Note: the PDK is modified. The flow below ran on ASAP7 with modified .lib files, in which the cells' delays, pin capacitances and power were randomly rescaled. The results are therefore not those of the original ASAP7. The other PDK files (.lef, .gds, wire RC) are unchanged.

`config.mk`:
```
export PLATFORM = asap7
export DESIGN_NAME = robo_ambiente_flat
export DESIGN_NICKNAME = d
export VERILOG_FILES = /design/src/rtl/robo_ambiente_if.sv /design/src/rtl/robo_ambiente.sv /design/src/flat_wrapper.sv
export SDC_FILE = /design/constraint.sdc
export NUM_CORES = 1
export LEC_CHECK = 0
export BC_NLDM_LIB_FILES = /design/modified/asap7sc7p5t_AO_RVT_FF_nldm_211120.lib /design/modified/asap7sc7p5t_INVBUF_RVT_FF_nldm_220122.lib /design/modified/asap7sc7p5t_OA_RVT_FF_nldm_211120.lib /design/modified/asap7sc7p5t_SIMPLE_RVT_FF_nldm_211120.lib /design/modified/asap7sc7p5t_SEQ_RVT_FF_nldm_220123.lib
export BUFFER_PORTS_ARGS = -buffer_cell BUFx3_ASAP7_75t_R
export CAP_MARGIN = 30
export CELL_PAD_IN_SITES_DETAIL_PLACEMENT = 1
export CELL_PAD_IN_SITES_GLOBAL_PLACEMENT = 1
export CORE_ASPECT_RATIO = 1.1
export CORE_MARGIN = 1
export CORE_UTILIZATION = 54
export CORNER = BC
export CTS_BUF_LIST = BUFx16f_ASAP7_75t_R
export CTS_CLUSTER_DIAMETER = 20
export DETAILED_ROUTE_END_ITERATION = 16
export PLACE_DENSITY = 0.87
export SETUP_SLACK_MARGIN = 40.0
export SLEW_MARGIN = 20
export SYNTH_ARGS = -nofsm -noshare
export SYNTH_HDL_FRONTEND = slang
export SYNTH_SLANG_ARGS = --single-unit
```
`constraint.sdc`:
```
# times in ps, capacitances in fF
create_clock -name clock -period 610 [get_ports clock]
set_input_delay 122 -clock clock [delete_from_list [all_inputs] [get_ports clock]]
set_output_delay 122 -clock clock [all_outputs]
set_load 3 [all_outputs]
```
`src/rtl/robo_ambiente_if.sv`:
```
// Command/sensor bundle between the robot controller (master) and the grid-world model (slave).
interface robo_ambiente_if #(
    parameter int COORD_W  = 3,
    parameter int PASSOS_W = 16
);
    logic                avancar;
    logic                girar;
    logic                recolher_entulho;
    logic                head;
    logic                left;
    logic                under;
    logic                rubble;
    logic [COORD_W-1:0]  pos_x;
    logic [COORD_W-1:0]  pos_y;
    logic [1:0]          direcao;
    logic                colisao;
    logic                erro_comando;
    logic [PASSOS_W-1:0] passos;

    modport master (
        output avancar, girar, recolher_entulho,
        input  head, left, under, rubble, pos_x, pos_y, direcao,
        input  colisao, erro_comando, passos
    );

    modport slave (
        input  avancar, girar, recolher_entulho,
        output head, left, under, rubble, pos_x, pos_y, direcao,
        output colisao, erro_comando, passos
    );
endinterface

```
`src/rtl/robo_ambiente.sv`:
```
// Grid-world environment: tracks robot pose and a mutable rubble map, and
// derives the controller's sensors from the registered pose/map.
module robo_ambiente #(
    parameter int                         LARGURA      = 8,
    parameter int                         ALTURA       = 8,
    parameter int                         COORD_W      = 3,
    parameter int                         X0           = 0,
    parameter int                         Y0           = 0,
    parameter int                         DIR0         = 0,
    parameter int                         SAIDA_X      = 7,
    parameter int                         SAIDA_Y      = 7,
    parameter logic [LARGURA*ALTURA-1:0]  MAPA_PAREDE  = '0,
    parameter logic [LARGURA*ALTURA-1:0]  MAPA_ENTULHO = '0,
    parameter int                         CICLOS_REC   = 3,
    parameter int                         PASSOS_W     = 16
) (
    input  logic            clock,
    input  logic            reset,
    robo_ambiente_if.slave  bus
);
    localparam int CELULAS = LARGURA * ALTURA;
    localparam int IDX_W   = (CELULAS > 1) ? $clog2(CELULAS) : 1;
    localparam int CNT_W   = $clog2(CICLOS_REC + 1);
    localparam logic [COORD_W-1:0] UM = COORD_W'(1);

    typedef struct packed {
        logic               fora;
        logic [COORD_W-1:0] x;
        logic [COORD_W-1:0] y;
    } celula_t;

    logic [COORD_W-1:0]  x_reg;
    logic [COORD_W-1:0]  y_reg;
    logic [1:0]          dir_reg;
    logic [CELULAS-1:0]  entulho_reg;
    logic [CNT_W-1:0]    cont_reg;
    logic [PASSOS_W-1:0] passos_reg;
    logic                colisao_reg;
    logic                erro_reg;

    celula_t             frente;
    logic [IDX_W-1:0]    idx_frente;
    logic                parede_frente;
    logic                parede_esquerda;
    logic                entulho_frente;
    logic [2:0]          cmd;

    function automatic logic [IDX_W-1:0] indice(input logic [COORD_W-1:0] x,
                                                input logic [COORD_W-1:0] y);
        return IDX_W'(y) * IDX_W'(LARGURA) + IDX_W'(x);
    endfunction

    // Neighbour in heading d; stepping off any edge (including below 0) marks it fora.
    function automatic celula_t vizinha(input logic [1:0]         d,
                                        input logic [COORD_W-1:0] x,
                                        input logic [COORD_W-1:0] y);
        celula_t c;
        c.fora = 1'b0;
        c.x    = x;
        c.y    = y;
        case (d)
            2'd0: begin
                c.fora = (y == COORD_W'(ALTURA - 1));
                c.y    = y + UM;
            end
            2'd1: begin
                c.fora = (x == COORD_W'(LARGURA - 1));
                c.x    = x + UM;
            end
            2'd2: begin
                c.fora = (y == '0);
                c.y    = y - UM;
            end
            default: begin
                c.fora = (x == '0);
                c.x    = x - UM;
            end
        endcase
        return c;
    endfunction

    function automatic logic parede(input celula_t c);
        return c.fora | MAPA_PAREDE[indice(c.x, c.y)];
    endfunction

    always_comb begin
        frente          = vizinha(dir_reg, x_reg, y_reg);
        idx_frente      = indice(frente.x, frente.y);
        parede_frente   = parede(frente);
        parede_esquerda = parede(vizinha(dir_reg + 2'd3, x_reg, y_reg));
        entulho_frente  = !frente.fora && entulho_reg[idx_frente];
    end

    assign cmd = {bus.avancar, bus.girar, bus.recolher_entulho};

    always_ff @(posedge clock or posedge reset) begin
        if (reset) begin
            x_reg       <= COORD_W'(X0);
            y_reg       <= COORD_W'(Y0);
            dir_reg     <= 2'(DIR0);
            entulho_reg <= MAPA_ENTULHO;
            cont_reg    <= '0;
            passos_reg  <= '0;
            colisao_reg <= 1'b0;
            erro_reg    <= 1'b0;
        end else begin
            // Pulses and the collection counter default to cleared; only an
            // uninterrupted run of valid recolher cycles keeps counting.
            colisao_reg <= 1'b0;
            erro_reg    <= 1'b0;
            cont_reg    <= '0;
            case (cmd)
                3'b000: ;
                3'b100: begin
                    if (parede_frente || entulho_frente) begin
                        colisao_reg <= 1'b1;
                    end else begin
                        x_reg <= frente.x;
                        y_reg <= frente.y;
                        if (passos_reg != '1) begin
                            passos_reg <= passos_reg + PASSOS_W'(1);
                        end
                    end
                end
                3'b010: dir_reg <= dir_reg + 2'd1;
                3'b001: begin
                    if (entulho_frente) begin
                        if (cont_reg == CNT_W'(CICLOS_REC - 1)) begin
                            entulho_reg[idx_frente] <= 1'b0;
                        end else begin
                            cont_reg <= cont_reg + CNT_W'(1);
                        end
                    end
                end
                default: erro_reg <= 1'b1;
            endcase
        end
    end

    assign bus.head         = parede_frente;
    assign bus.left         = parede_esquerda;
    assign bus.rubble       = entulho_frente;
    assign bus.under        = (x_reg == COORD_W'(SAIDA_X)) && (y_reg == COORD_W'(SAIDA_Y));
    assign bus.pos_x        = x_reg;
    assign bus.pos_y        = y_reg;
    assign bus.direcao      = dir_reg;
    assign bus.colisao      = colisao_reg;
    assign bus.erro_comando = erro_reg;
    assign bus.passos       = passos_reg;
endmodule

```
`src/flat_wrapper.sv`:
```
// flat-port wrapper written by rule: the top's interface ports become plain ports
module robo_ambiente_flat 
#(
    parameter int                         LARGURA      = 8,
    parameter int                         ALTURA       = 8,
    parameter int                         COORD_W      = 3,
    parameter int                         X0           = 0,
    parameter int                         Y0           = 0,
    parameter int                         DIR0         = 0,
    parameter int                         SAIDA_X      = 7,
    parameter int                         SAIDA_Y      = 7,
    parameter logic [LARGURA*ALTURA-1:0]  MAPA_PAREDE  = '0,
    parameter logic [LARGURA*ALTURA-1:0]  MAPA_ENTULHO = '0,
    parameter int                         CICLOS_REC   = 3,
    parameter int                         PASSOS_W     = 16
)
  (clock, reset, bus_avancar, bus_girar, bus_recolher_entulho, bus_head, bus_left, bus_under, bus_rubble, bus_pos_x, bus_pos_y, bus_direcao, bus_colisao, bus_erro_comando, bus_passos);
  robo_ambiente_if #(.COORD_W(COORD_W), .PASSOS_W(PASSOS_W)) bus_i ();
  input  logic clock;
  input  logic reset;
  input wire logic [$bits(bus_i.avancar)-1:0] bus_avancar;
  input wire logic [$bits(bus_i.girar)-1:0] bus_girar;
  input wire logic [$bits(bus_i.recolher_entulho)-1:0] bus_recolher_entulho;
  output wire logic [$bits(bus_i.head)-1:0] bus_head;
  output wire logic [$bits(bus_i.left)-1:0] bus_left;
  output wire logic [$bits(bus_i.under)-1:0] bus_under;
  output wire logic [$bits(bus_i.rubble)-1:0] bus_rubble;
  output wire logic [$bits(bus_i.pos_x)-1:0] bus_pos_x;
  output wire logic [$bits(bus_i.pos_y)-1:0] bus_pos_y;
  output wire logic [$bits(bus_i.direcao)-1:0] bus_direcao;
  output wire logic [$bits(bus_i.colisao)-1:0] bus_colisao;
  output wire logic [$bits(bus_i.erro_comando)-1:0] bus_erro_comando;
  output wire logic [$bits(bus_i.passos)-1:0] bus_passos;
  assign bus_i.avancar = bus_avancar;
  assign bus_i.girar = bus_girar;
  assign bus_i.recolher_entulho = bus_recolher_entulho;
  assign bus_head = bus_i.head;
  assign bus_left = bus_i.left;
  assign bus_under = bus_i.under;
  assign bus_rubble = bus_i.rubble;
  assign bus_pos_x = bus_i.pos_x;
  assign bus_pos_y = bus_i.pos_y;
  assign bus_direcao = bus_i.direcao;
  assign bus_colisao = bus_i.colisao;
  assign bus_erro_comando = bus_i.erro_comando;
  assign bus_passos = bus_i.passos;
  robo_ambiente #(.LARGURA(LARGURA), .ALTURA(ALTURA), .COORD_W(COORD_W), .X0(X0), .Y0(Y0), .DIR0(DIR0), .SAIDA_X(SAIDA_X), .SAIDA_Y(SAIDA_Y), .MAPA_PAREDE(MAPA_PAREDE), .MAPA_ENTULHO(MAPA_ENTULHO), .CICLOS_REC(CICLOS_REC), .PASSOS_W(PASSOS_W)) u_core (.clock(clock), .reset(reset), .bus(bus_i));
endmodule
```
`asap7_excerpts/config.mk`:
```
# Some lines of asap7/config.mk
# The design's config.mk overrides what is set with ?=.
export DONT_USE_CELLS          = *x1p*_ASAP7* *xp*_ASAP7*
export DONT_USE_CELLS          += SDF* ICG*
export IO_PLACER_H             ?= M4
export IO_PLACER_V             ?= M5
export PLACE_DENSITY ?= 0.60
export MIN_ROUTING_LAYER       ?= M2
export MIN_CLK_ROUTING_LAYER   ?= M4
export MAX_ROUTING_LAYER       ?= M7
```
`asap7_excerpts/tech.lef`:
```
# Some lines of asap7/lef/asap7_tech_1x_201209.lef
LAYER M2
  TYPE ROUTING ;
  DIRECTION HORIZONTAL ;
  WIDTH 0.018 ;
  PITCH 0.045 0.036 ;
END M2
LAYER M3
  TYPE ROUTING ;
  DIRECTION VERTICAL ;
  PITCH 0.036 ;
  WIDTH 0.018 ;
END M3
LAYER M4
  TYPE ROUTING ;
  DIRECTION HORIZONTAL ;
  PITCH 0.048 ;
  WIDTH 0.024 ;
END M4
LAYER M5
  TYPE ROUTING ;
  DIRECTION VERTICAL ;
  PITCH 0.048 ;
  WIDTH 0.024 ;
END M5
LAYER M6
  TYPE ROUTING ;
  DIRECTION HORIZONTAL ;
  PITCH 0.064 ;
  WIDTH 0.032 ;
END M6
LAYER M7
  TYPE ROUTING ;
  DIRECTION VERTICAL ;
  PITCH 0.064 ;
  WIDTH 0.032 ;
  TYPE ROUTING ;
  DIRECTION VERTICAL ;
END M7
# Some lines of asap7/lef/asap7sc7p5t_28_R_1x_220121a.lef
SITE asap7sc7p5t
  CLASS CORE ;
  SIZE 0.054 BY 0.270 ;
END asap7sc7p5t
```
`asap7_excerpts/setRC.tcl`:
```
# Some lines of asap7/setRC.tcl
# Resistance in kohm and capacitance in fF, per um of wire. Final timing uses extracted values instead.
set_layer_rc -layer M2 -resistance 4.62311E-02 -capacitance 1.84542E-01
set_layer_rc -layer M3 -resistance 3.63251E-02 -capacitance 1.53955E-01
set_layer_rc -layer M4 -resistance 2.03083E-02 -capacitance 1.89434E-01
set_layer_rc -layer M5 -resistance 1.93005E-02 -capacitance 1.71593E-01
set_layer_rc -layer M6 -resistance 1.18619E-02 -capacitance 1.76146E-01
set_layer_rc -layer M7 -resistance 1.25311E-02 -capacitance 1.47030E-01
set_wire_rc -signal -resistance 3.23151E-02 -capacitance 1.73323E-01
set_wire_rc -clock -resistance 5.13971E-02 -capacitance 1.44549E-01
```
`asap7_excerpts/modified/cells.lib`:
```
/* modified .lib (not the original values) */
/* Excerpt of the modified library that the flow read. It holds, for a selection of cell families,
   the type with the most total area after synthesis. It also covers part of the worst setup path
   after layout. Delay tables are given for some arcs of that path, cut to the rows and columns near
   its slews and loads. Of an arc's conditions, only those that set its delay on the path are kept.
   Further tables are examples, with their first few index points only. Units and nominal
   conditions, the same in each file, are given once. Other cells, attributes and tables are
   omitted. */
/* /design/modified/asap7sc7p5t_AO_RVT_FF_nldm_211120.lib (modified) */
library (asap7sc7p5t_AO_RVT_FF_nldm_211120) {
  delay_model : table_lookup;
  capacitive_load_unit (1,ff);
  leakage_power_unit : "1pW";
  time_unit : "1ps";
  voltage_unit : "1V";
  nom_voltage : 0.77;
  lu_table_template (delay_template_7x7_x1) {
    variable_1 : input_net_transition;
    variable_2 : total_output_net_capacitance;
  }
  power_lut_template (power_template_7x7_x1) {
    variable_1 : input_transition_time;
    variable_2 : total_output_net_capacitance;
  }
  cell (AO211x2_ASAP7_75t_R) {
    area : 0.23328;
    pin (Y) {
      direction : output;
      function : "(A1 * A2) + (B) + (C)";
      max_capacitance : 92.16;
      timing () {
        related_pin : "C";
        timing_sense : positive_unate;
        timing_type : combinational;
        when : "(A1 * !A2 * !B)";
        cell_fall (delay_template_7x7_x1) {
          index_1 ("5, 10, 20");
          index_2 ("1.44, 2.88");
          values ( \
            "17.0078, 19.6499", \
            "18.4763, 21.1208", \
            "21.3403, 23.968" \
          );
        }
      }
    }
    pin (A1) {
      direction : input;
      capacitance : 1.17887;
    }
    pin (A2) {
      direction : input;
      capacitance : 1.11709;
    }
    pin (B) {
      direction : input;
      capacitance : 1.06647;
    }
    pin (C) {
      direction : input;
      capacitance : 1.114;
    }
  }
  cell (AOI21x1_ASAP7_75t_R) {
    area : 0.11664;
    leakage_power () {
      value : 46.0518;
    }
    pin (Y) {
      direction : output;
      function : "(!A1 * !B) + (!A2 * !B)";
      max_capacitance : 23.04;
      internal_power () {
        related_pin : "B";
        when : "(!A1 * !A2)";
        rise_power (power_template_7x7_x1) {
          index_1 ("5, 10");
          index_2 ("0.36, 0.72");
          values ( \
            "0.233856, 0.237299", \
            "0.22992, 0.231831" \
          );
        }
      }
    }
    pin (A1) {
      direction : input;
      capacitance : 1.46295;
    }
    pin (A2) {
      direction : input;
      capacitance : 1.28593;
    }
    pin (B) {
      direction : input;
      capacitance : 1.46511;
    }
  }
}
/* /design/modified/asap7sc7p5t_INVBUF_RVT_FF_nldm_220122.lib (modified) */
library (asap7sc7p5t_INVBUF_RVT_FF_nldm_211120) {
  lu_table_template (delay_template_7x7_x1) {
    variable_1 : input_net_transition;
    variable_2 : total_output_net_capacitance;
  }
  cell (BUFx3_ASAP7_75t_R) {
    area : 0.08748;
    pin (Y) {
      direction : output;
      function : "A";
      max_capacitance : 92.16;
      timing () {
        related_pin : "A";
        timing_sense : positive_unate;
        timing_type : combinational;
        cell_fall (delay_template_7x7_x1) {
          index_1 ("5, 10, 20");
          index_2 ("2.88, 5.76");
          values ( \
            "13.3721, 16.007", \
            "14.9388, 17.5671", \
            "17.9269, 20.5601" \
          );
        }
      }
    }
    pin (A) {
      direction : input;
      capacitance : 0.873826;
    }
  }
  cell (BUFx6f_ASAP7_75t_R) {
    area : 0.1458;
    leakage_power () {
      value : 166.995;
    }
    pin (Y) {
      direction : output;
      function : "A";
      max_capacitance : 184.32;
    }
    pin (A) {
      direction : input;
      capacitance : 1.67978;
    }
  }
  cell (INVx1_ASAP7_75t_R) {
    area : 0.04374;
    leakage_power () {
      value : 31.3116;
    }
    pin (Y) {
      direction : output;
      function : "!A";
      max_capacitance : 46.08;
    }
    pin (A) {
      direction : input;
      capacitance : 0.717902;
    }
  }
  cell (INVx2_ASAP7_75t_R) {
    area : 0.05832;
    pin (Y) {
      direction : output;
      function : "!A";
      max_capacitance : 92.16;
      timing () {
        related_pin : "A";
        timing_sense : negative_unate;
        timing_type : combinational;
        cell_fall (delay_template_7x7_x1) {
          index_1 ("40, 80, 160");
          index_2 ("2.88, 5.76");
          values ( \
            "10.7336, 15.6199", \
            "13.5568, 20.0511", \
            "16.815, 25.5066" \
          );
        }
      }
    }
    pin (A) {
      direction : input;
      capacitance : 1.38647;
    }
  }
}
/* /design/modified/asap7sc7p5t_OA_RVT_FF_nldm_211120.lib (modified) */
library (asap7sc7p5t_OA_RVT_FF_nldm_211120) {
  lu_table_template (delay_template_7x7_x1) {
    variable_1 : input_net_transition;
    variable_2 : total_output_net_capacitance;
  }
  cell (OAI21x1_ASAP7_75t_R) {
    area : 0.11664;
    leakage_power () {
      value : 73.2597;
    }
    pin (Y) {
      direction : output;
      function : "(!A1 * !A2) + (!B)";
      max_capacitance : 46.08;
      timing () {
        related_pin : "A1";
        timing_sense : negative_unate;
        timing_type : combinational;
        cell_rise (delay_template_7x7_x1) {
          index_1 ("5, 10, 20");
          index_2 ("0.72, 1.44");
          values ( \
            "7.39538, 9.25384", \
            "8.85563, 10.6849", \
            "11.2926, 13.5553" \
          );
        }
      }
    }
    pin (A1) {
      direction : input;
      capacitance : 1.51184;
    }
    pin (A2) {
      direction : input;
      capacitance : 1.31628;
    }
    pin (B) {
      direction : input;
      capacitance : 1.68225;
    }
  }
}
/* /design/modified/asap7sc7p5t_SIMPLE_RVT_FF_nldm_211120.lib (modified) */
library (asap7sc7p5t_SIMPLE_RVT_FF_nldm_250407) {
  lu_table_template (delay_template_7x7) {
    variable_1 : input_net_transition;
    variable_2 : total_output_net_capacitance;
  }
  power_lut_template (power_template_7x7) {
    variable_1 : input_transition_time;
    variable_2 : total_output_net_capacitance;
  }
  cell (AND2x4_ASAP7_75t_R) {
    area : 0.1458;
    pin (Y) {
      direction : output;
      function : "(A * B)";
      max_capacitance : 184.32;
      timing () {
        related_pin : "B";
        timing_sense : positive_unate;
        timing_type : combinational;
        cell_fall (delay_template_7x7) {
          index_1 ("20, 40, 80");
          index_2 ("2.88, 5.76");
          values ( \
            "19.822, 22.2384", \
            "24.9027, 27.451", \
            "32.0738, 34.8196" \
          );
        }
      }
    }
    pin (A) {
      direction : input;
      capacitance : 0.959047;
    }
    pin (B) {
      direction : input;
      capacitance : 0.924205;
    }
  }
  cell (AND3x1_ASAP7_75t_R) {
    area : 0.08748;
    cell_leakage_power : 30.9515;
    leakage_power () {
      value : 30.9515;
    }
    pin (Y) {
      direction : output;
      function : "(A * B * C)";
      max_capacitance : 46.08;
    }
    pin (A) {
      direction : input;
      capacitance : 0.555324;
    }
    pin (B) {
      direction : input;
      capacitance : 0.52058;
    }
    pin (C) {
      direction : input;
      capacitance : 0.548604;
    }
  }
  cell (MAJx2_ASAP7_75t_R) {
    area : 0.13122;
    cell_leakage_power : 92.6681;
    leakage_power () {
      value : 92.6681;
    }
    pin (Y) {
      direction : output;
      function : "(A * B) + (A * C) + (B * C)";
      max_capacitance : 92.16;
      timing () {
        related_pin : "A";
        timing_sense : positive_unate;
        timing_type : combinational;
        cell_rise (delay_template_7x7) {
          index_1 ("5, 10, 20");
          index_2 ("1.44, 2.88, 5.76");
          values ( \
            "16.4109, 18.9499, 23.2933", \
            "17.8372, 20.3722, 24.7051", \
            "20.6586, 23.1861, 27.5089" \
          );
        }
      }
    }
    pin (A) {
      direction : input;
      capacitance : 0.811909;
    }
    pin (B) {
      direction : input;
      capacitance : 1.53836;
    }
    pin (C) {
      direction : input;
      capacitance : 1.32478;
    }
  }
  cell (NAND2x1_ASAP7_75t_R) {
    area : 0.08748;
    cell_leakage_power : 66.4507;
    leakage_power () {
      value : 66.4507;
    }
    pin (Y) {
      direction : output;
      function : "(!A) + (!B)";
      max_capacitance : 46.08;
      timing () {
        related_pin : "A";
        timing_sense : negative_unate;
        timing_type : combinational;
        cell_rise (delay_template_7x7) {
          index_1 ("5, 10, 20");
          index_2 ("0.72, 1.44");
          values ( \
            "8.37534, 10.5378", \
            "10.1455, 12.3209", \
            "13.2778, 15.8662" \
          );
        }
      }
    }
    pin (A) {
      direction : input;
      capacitance : 1.17609;
    }
    pin (B) {
      direction : input;
      capacitance : 1.1778;
    }
  }
  cell (NOR2x1_ASAP7_75t_R) {
    area : 0.08748;
    cell_leakage_power : 40.3682;
    leakage_power () {
      value : 40.3682;
    }
    pin (Y) {
      direction : output;
      function : "(!A * !B)";
      max_capacitance : 46.08;
      timing () {
        related_pin : "A";
        timing_sense : negative_unate;
        timing_type : combinational;
        cell_rise (delay_template_7x7) {
          index_1 ("5, 10");
          index_2 ("0.72, 1.44");
          values ( \
            "4.8051, 6.14292", \
            "5.6682, 7.04872" \
          );
        }
      }
    }
    pin (A) {
      direction : input;
      capacitance : 1.1657;
    }
    pin (B) {
      direction : input;
      capacitance : 1.18148;
    }
  }
  cell (OR3x1_ASAP7_75t_R) {
    area : 0.08748;
    cell_leakage_power : 48.7805;
    leakage_power () {
      value : 48.7805;
    }
    pin (Y) {
      direction : output;
      function : "(A) + (B) + (C)";
      max_capacitance : 46.08;
    }
    pin (A) {
      direction : input;
      capacitance : 0.758286;
    }
    pin (B) {
      direction : input;
      capacitance : 0.711297;
    }
    pin (C) {
      direction : input;
      capacitance : 0.749671;
    }
  }
  cell (OR3x2_ASAP7_75t_R) {
    area : 0.10206;
    pin (Y) {
      direction : output;
      function : "(A) + (B) + (C)";
      max_capacitance : 92.16;
      timing () {
        related_pin : "A";
        timing_sense : positive_unate;
        timing_type : combinational;
        cell_fall (delay_template_7x7) {
          index_1 ("5, 10");
          index_2 ("23.04, 46.08");
          values ( \
            "41.4656, 62.8548", \
            "42.4172, 63.8074" \
          );
        }
      }
    }
    pin (A) {
      direction : input;
      capacitance : 0.759302;
    }
    pin (B) {
      direction : input;
      capacitance : 0.711235;
    }
    pin (C) {
      direction : input;
      capacitance : 0.746353;
    }
  }
  cell (TIEHIx1_ASAP7_75t_R) {
    area : 0.04374;
    cell_leakage_power : 0.648635;
    leakage_power () {
      value : 0.648635;
    }
    pin (H) {
      direction : output;
      function : "1";
    }
  }
  cell (XNOR2x1_ASAP7_75t_R) {
    area : 0.17496;
    cell_leakage_power : 113.549;
    leakage_power () {
      value : 113.549;
    }
    pin (Y) {
      direction : output;
      function : "(A * B) + (!A * !B)";
      max_capacitance : 46.08;
      internal_power () {
        related_pin : "B";
        rise_power (power_template_7x7) {
          index_1 ("5, 10");
          index_2 ("0.72, 1.44");
          values ( \
            "0.640201, 0.642922", \
            "0.632251, 0.636041" \
          );
        }
      }
    }
    pin (A) {
      direction : input;
      capacitance : 1.54672;
    }
    pin (B) {
      direction : input;
      capacitance : 1.5633;
    }
  }
  cell (XOR2x1_ASAP7_75t_R) {
    area : 0.17496;
    pin (Y) {
      direction : output;
      function : "(A * !B) + (!A * B)";
      max_capacitance : 46.08;
      timing () {
        related_pin : "B";
        timing_sense : positive_unate;
        timing_type : combinational;
        when : "!A";
        cell_fall (delay_template_7x7) {
          index_1 ("80, 160");
          index_2 ("0.72, 1.44");
          values ( \
            "37.865, 39.7088", \
            "49.5932, 51.6218" \
          );
        }
      }
    }
    pin (A) {
      direction : input;
      capacitance : 1.56441;
    }
    pin (B) {
      direction : input;
      capacitance : 1.56117;
    }
  }
}
/* /design/modified/asap7sc7p5t_SEQ_RVT_FF_nldm_220123.lib (modified) */
library (asap7sc7p5t_SEQ_RVT_FF_nldm_220123) {
  lu_table_template (delay_template_7x7) {
    variable_1 : input_net_transition;
    variable_2 : total_output_net_capacitance;
  }
  power_lut_template (passive_power_template_7x1) {
    variable_1 : input_transition_time;
  }
  cell (DFFASRHQNx1_ASAP7_75t_R) {
    area : 0.37908;
    leakage_power () {
      value : 173.511;
    }
    pin (QN) {
      direction : output;
      function : "IQN";
      max_capacitance : 46.08;
      timing () {
        related_pin : "CLK";
        timing_sense : non_unate;
        timing_type : rising_edge;
        cell_fall (delay_template_7x7) {
          index_1 ("5, 10");
          index_2 ("11.52, 23.04, 46.08");
          values ( \
            "60.4176, 83.7131, 128.733", \
            "61.7065, 84.982, 129.985" \
          );
        }
      }
    }
    pin (CLK) {
      direction : input;
      capacitance : 0.533341;
      internal_power () {
        when : "(!D * !RESETN * !SETN * !QN)";
        rise_power (passive_power_template_7x1) {
          index_1 ("5, 10");
          values ( \
            "0.25422, 0.250542" \
          );
        }
      }
    }
    pin (D) {
      direction : input;
      capacitance : 0.660835;
    }
    pin (RESETN) {
      direction : input;
      capacitance : 0.851084;
    }
    pin (SETN) {
      direction : input;
      capacitance : 1.23433;
    }
    ff (IQN,IQNN) {
      clear : "!SETN";
      clocked_on : "CLK";
      next_state : "!D";
      preset : "!RESETN";
    }
  }
}
```
The following results are with the modified .lib, not the original.
The excerpt's cells in the synthesized netlist
{"lib_cell": "DFFASRHQNx1", "n": 92, "area_um2": 34.875}
{"lib_cell": "AOI21x1", "n": 65, "area_um2": 7.582}
{"lib_cell": "XNOR2x1", "n": 16, "area_um2": 2.799}
{"lib_cell": "INVx1", "n": 60, "area_um2": 2.624}
{"lib_cell": "AND3x1", "n": 26, "area_um2": 2.274}
{"lib_cell": "OR3x1", "n": 24, "area_um2": 2.100}
{"lib_cell": "OAI21x1", "n": 13, "area_um2": 1.516}
{"lib_cell": "NAND2x1", "n": 14, "area_um2": 1.225}
{"lib_cell": "BUFx6f", "n": 8, "area_um2": 1.166}
{"lib_cell": "BUFx3", "n": 11, "area_um2": 0.962}
{"lib_cell": "NOR2x1", "n": 8, "area_um2": 0.700}
{"lib_cell": "AO211x2", "n": 1, "area_um2": 0.233}
{"lib_cell": "INVx2", "n": 4, "area_um2": 0.233}
{"lib_cell": "XOR2x1", "n": 1, "area_um2": 0.175}
{"lib_cell": "AND2x4", "n": 1, "area_um2": 0.146}
{"lib_cell": "MAJx2", "n": 1, "area_um2": 0.131}
{"lib_cell": "OR3x2", "n": 1, "area_um2": 0.102}
{"lib_cell": "TIEHIx1", "n": 1, "area_um2": 0.044}
{"lib_cell": "types not in the excerpt (22)", "n": 147, "area_um2": 15.907}
{"lib_cell": "all cells", "n": 494, "area_um2": 74.795}

Slew, load and delay along the final worst setup path
With extracted wires. A load is pins plus wire; the timer also models wire resistance, so a delay can differ from the table's value at that load.
{"block": "layout_launch", "path_type": "register to output", "launch_clk_at_ps": 39.3}
{"lib_cell": "DFFASRHQNx1", "arc": "CLK->QN", "edge_in_out": "rise->fall", "input_wire_delay_ps": 0.0, "input_slew_ps": 10.0, "load_fF": 16.76, "arc_delay_ps": 71.6, "out_arrival_ps": 110.8}
{"lib_cell": "XOR2x1", "arc": "B->Y", "edge_in_out": "fall->fall", "input_wire_delay_ps": 1.4, "input_slew_ps": 81.5, "load_fF": 0.64, "arc_delay_ps": 37.9, "out_arrival_ps": 150.1}
{"lib_cell": "AND2x2", "arc": "B->Y", "edge_in_out": "fall->fall", "input_wire_delay_ps": 0.1, "input_slew_ps": 24.7, "load_fF": 1.62, "arc_delay_ps": 22.0, "out_arrival_ps": 172.1}
{"lib_cell": "XNOR2x1", "arc": "B->Y", "edge_in_out": "fall->rise", "input_wire_delay_ps": 0.1, "input_slew_ps": 10.4, "load_fF": 5.97, "arc_delay_ps": 26.4, "out_arrival_ps": 198.6}
{"lib_cell": "INVx2", "arc": "A->Y", "edge_in_out": "rise->fall", "input_wire_delay_ps": 0.7, "input_slew_ps": 52.9, "load_fF": 3.38, "arc_delay_ps": 12.5, "out_arrival_ps": 211.8}
{"lib_cell": "AND3x1", "arc": "A->Y", "edge_in_out": "fall->fall", "input_wire_delay_ps": 0.2, "input_slew_ps": 16.6, "load_fF": 13.50, "arc_delay_ps": 45.8, "out_arrival_ps": 257.8}
{"lib_cell": "AO22x1", "arc": "B1->Y", "edge_in_out": "fall->fall", "input_wire_delay_ps": 0.9, "input_slew_ps": 80.6, "load_fF": 1.38, "arc_delay_ps": 39.5, "out_arrival_ps": 298.3}
{"lib_cell": "AO211x2", "arc": "C->Y", "edge_in_out": "fall->fall", "input_wire_delay_ps": 0.2, "input_slew_ps": 13.8, "load_fF": 1.01, "arc_delay_ps": 18.8, "out_arrival_ps": 317.3}
{"lib_cell": "OR3x2", "arc": "A->Y", "edge_in_out": "fall->fall", "input_wire_delay_ps": 0.1, "input_slew_ps": 7.0, "load_fF": 29.90, "arc_delay_ps": 41.8, "out_arrival_ps": 359.2}
{"lib_cell": "AND2x4", "arc": "B->Y", "edge_in_out": "fall->fall", "input_wire_delay_ps": 9.4, "input_slew_ps": 76.1, "load_fF": 2.38, "arc_delay_ps": 30.8, "out_arrival_ps": 399.4}
{"lib_cell": "BUFx3", "arc": "A->Y", "edge_in_out": "fall->fall", "input_wire_delay_ps": 0.3, "input_slew_ps": 9.6, "load_fF": 3.20, "arc_delay_ps": 15.0, "out_arrival_ps": 414.6}
{"block": "layout_capture", "t_arrival_ps": 414.9, "required_ps": 488.0, "setup_slack_ps": 73.1}

The following results are with the modified .lib, not the original.
==> flow_summary_export.csv <==
group,metric,value,unit
setup_path,timing_worst_setup_path_type,"reg2out",
placement,gp_congestion,0.580,
final_layout,final_cell_area,85.0,µm²
final_layout,syn_to_final_growth,13.6,%
drt,drt-vias-per-instance,7.25,
setup_path,startpoint_type,"register",
setup_path,crit_chain,"XOR2x1 -> AND2x2 -> XNOR2x1 -> INVx2 -> AND3x1 -> AO22x1 -> AO211x2 -> OR3x2 -> AND2x4 -> BUFx3",
cts,postCtsSetupBuffers,0,
setup_path,max_stage_delay,72,ps
final_layout,final_layout_size_suffix_gt1_share,21.8,%
timing,max_slew.worst_pin.slew,128,ps
final_layout,diodes,0,
synth,yosys_most_used_dff,"DFFASRHQNx1",
cts,cts_made_buffers,9,
placement,dpl_cell_area,81.6,µm²
cts,hold_buffers,0,
cts,h-tree-depth,3,
cts,clk_path_buf_depth,2,
cts,cts.clk_slew.worst_paths,10,ps
floorplan,fp.dieW,13.2,µm
drt,vias,5015,
timing,fmax,1860,MHz
setup_path,cp_top_family,"simple AND/OR/NAND/NOR gates",
cts,clkLatencyLatePin,40,ps
outcome,outcome,"complete, no violations",
setup_path,worst-path-buf-inv,2,
timing,clock_skew,4.76,ps
drt,drt_iter0_markers,153,
timing,period_needed,537,ps
grt,grt_util_all_layers,10.5,%
flow_run,maxCapViolCount,0,
grt,grt_pass1_vias,4852,
synth,async_flop_share,100,%
floorplan,coreArea,136,µm²
synth,synth.most_common_cell,"DFFASRHQNx1",
placement,io_buffers,34,
final_layout,final_core_util,62.6,%
synth,synth_cell_types,40,
setup_path,critPathCaptureType,"output port",
synth,synth_compound_area_share,21.4,%
synth,yosys.area.top_type_share,46.6,%
final_layout,fin_nets,602,
synth,syn_avg_cell_area,0.151,µm²
timing,hold_violations,0,
synth,netlist_area,74.8,µm²
setup_path,cp_data_required_time,488,ps
placement,place_inst,676,
setup_path,r2r_cells,10,
timing,final-setup-viol-count,0,
cts,clock-sinks,92,
drt,drt-wirelength-per-cell,2.28,µm
setup_path,cp_data_arrival_time,415,ps
final_layout,layoutNonFillerInstCount,692,
cts,tritoncts,"done",
timing,relSlewSlack,59.9,%
synth,synth_area_leaders,"DFFASRHQNx1, AOI21x1, XNOR2x1, INVx1, AND3x1",
synth,synthAdderAreaFrac,0.175,%
setup_path,cp_max_fo,33,
synth,synth-xor-area-share,6.12,%
floorplan,die_h,14.3,µm
grt,grt_pass1_wl,2560,µm
setup_path,critPathSlowestCell,"DFFASRHQNx1",
cts,ctsResizeCount,0,
final_layout,largest_register_ffs,64,
synth,ys_seq_area_share,46.6,%
timing,grt_setup_unrepaired,"no",
timing,fin_setup_tns,0,ps
drt,ant_nets,0,
synth,synth_comb_area_leader,"compound AO/OA/AOI/OAI gates",
hold_path,min_path_type,"reg2reg",
floorplan,io_pins,35,
timing,drv_slew,0,
floorplan,start_util,55.1,%
hold_path,worstHoldPathCells,1,
floorplan,rows,45,
grt,grt_max_degree,40,
synth,ys_seq_elements,92,
synth,yosysWarnings,1,
drt,drc_errors,0,
synth,synthTopCellsByCount,"DFFASRHQNx1, AOI21x1, INVx1, AND3x1, OR3x1",
drt,dr.pass1.iters,4,
grt,grt-ovfl-total,0,
setup_path,cp.depth,10,
timing,period_share,88.0,%
synth,syn_inst,494,
floorplan,die_area,190,µm²
power_and_ir_drop,p_per_area,13400,nW/µm²
synth,synth_top_area_cell,"DFFASRHQNx1",
drt,drt_wl_total,1580,µm
placement,hpwlAfterDp,1150,µm
cts,clock-root-buffer,"BUFx16f",
synth,synth_simple_gate_area_share,16.8,%
power_and_ir_drop,peakVddDrop,0.00691,V
power_and_ir_drop,leakage,34.6,nW
[through the flow]
step	power [mW]	hold slack (ps)	worst slack [ps]
after floorplan	0.889	31.8	208
after global placement	0.900	32.8	125
after detailed placement	0.910	33.3	121
after CTS	1.13	33.4	75.2
after global routing	1.17	34.4	62.9
final	1.14	33.3	73.1
[worst paths after layout]
kind                                         from                endpoint  slack (ps)
min in group asynchronous                   reset   u_core.bus.passos[11]         102
min                        u_core.entulho_reg[26]  u_core.entulho_reg[26]          33
min reg2reg                u_core.entulho_reg[26]  u_core.entulho_reg[26]          33
max in group asynchronous                   reset  u_core.entulho_reg[38]         440
max reg2reg                 u_core.bus.direcao[1]  u_core.entulho_reg[25]         178
max                         u_core.bus.direcao[1]              bus_rubble          73
[cells in the final DEF (no fill, tap or decap), types with 2 or more instances in the layout]
cell         count
OR3x1           24
XNOR2x1         16
BUFx3           35
AOI21x1         65
BUFx16f         10
DFFASRHQNx1     92
OR5x1            4
NOR2x1           8
OR4x1            8
AND2x2          10
AND4x1          15
AO32x1           8
OR2x2           20
OA21x2          14
TIEHIx1         92
XOR2x2           2
OAI21x1         13
AO22x1           3
AND3x1          26
INVx2            7
NOR3x1           3
XNOR2x2          8
AO222x2          3
NAND2x1         14
OA211x2         12
AO221x1          6
AO21x1          10
INVx1           62
INVx4            2
[per-layer routing]
metal	global-route usage [%]	vias to the layer above	wire length (µm)
M2	23.3	2905	543
M5	2.56	0	36
M1	-	1775	-
M6	0	0	0
M4	2.35	38	127
M7	0	-	0
M3	22.9	297	868
[worst register-to-register path: stages (launching register included)]
cell	delay, ps
DFFASRHQNx1	72
XOR2x1	39
AND2x2	22
XNOR2x1	27
INVx2	13
AND3x1	46
AO22x1	40
AO211x2	19
OR3x2	42
AND5x1	75
AOI21x1	22
[cell type report]
| cell class | instances | area (µm²) |
|---|---|---|
| fill | 965 | 50.8 |
| sequential | 92 | 34.9 |
| multi-input combinational | 299 | 33.3 |
| tie | 92 | 4.02 |
| timing repair buffer | 37 | 3.82 |
| inverter | 66 | 3.03 |
| clock buffer | 9 | 2.89 |
| tap | 90 | 2.62 |
| clock inverter | 7 | 0.452 |
[kinds of logic after synthesis]
logic type	Yosys count
fa+ha+maj	1
compound gates	136
flops	92
xor+xnor	27
simple gates	135
other cells	1
buf+inv	102
[power by group]
part | total [mW] | switching, mW | internal [mW] | leakage [nW]
clock | 0.223 | 0.102 | 0.120 | 2.14
sequential | 0.214 | 0.0516 | 0.162 | 10.3
combinational | 0.702 | 0.475 | 0.227 | 22.1
(Power assumes the default switching activity.)
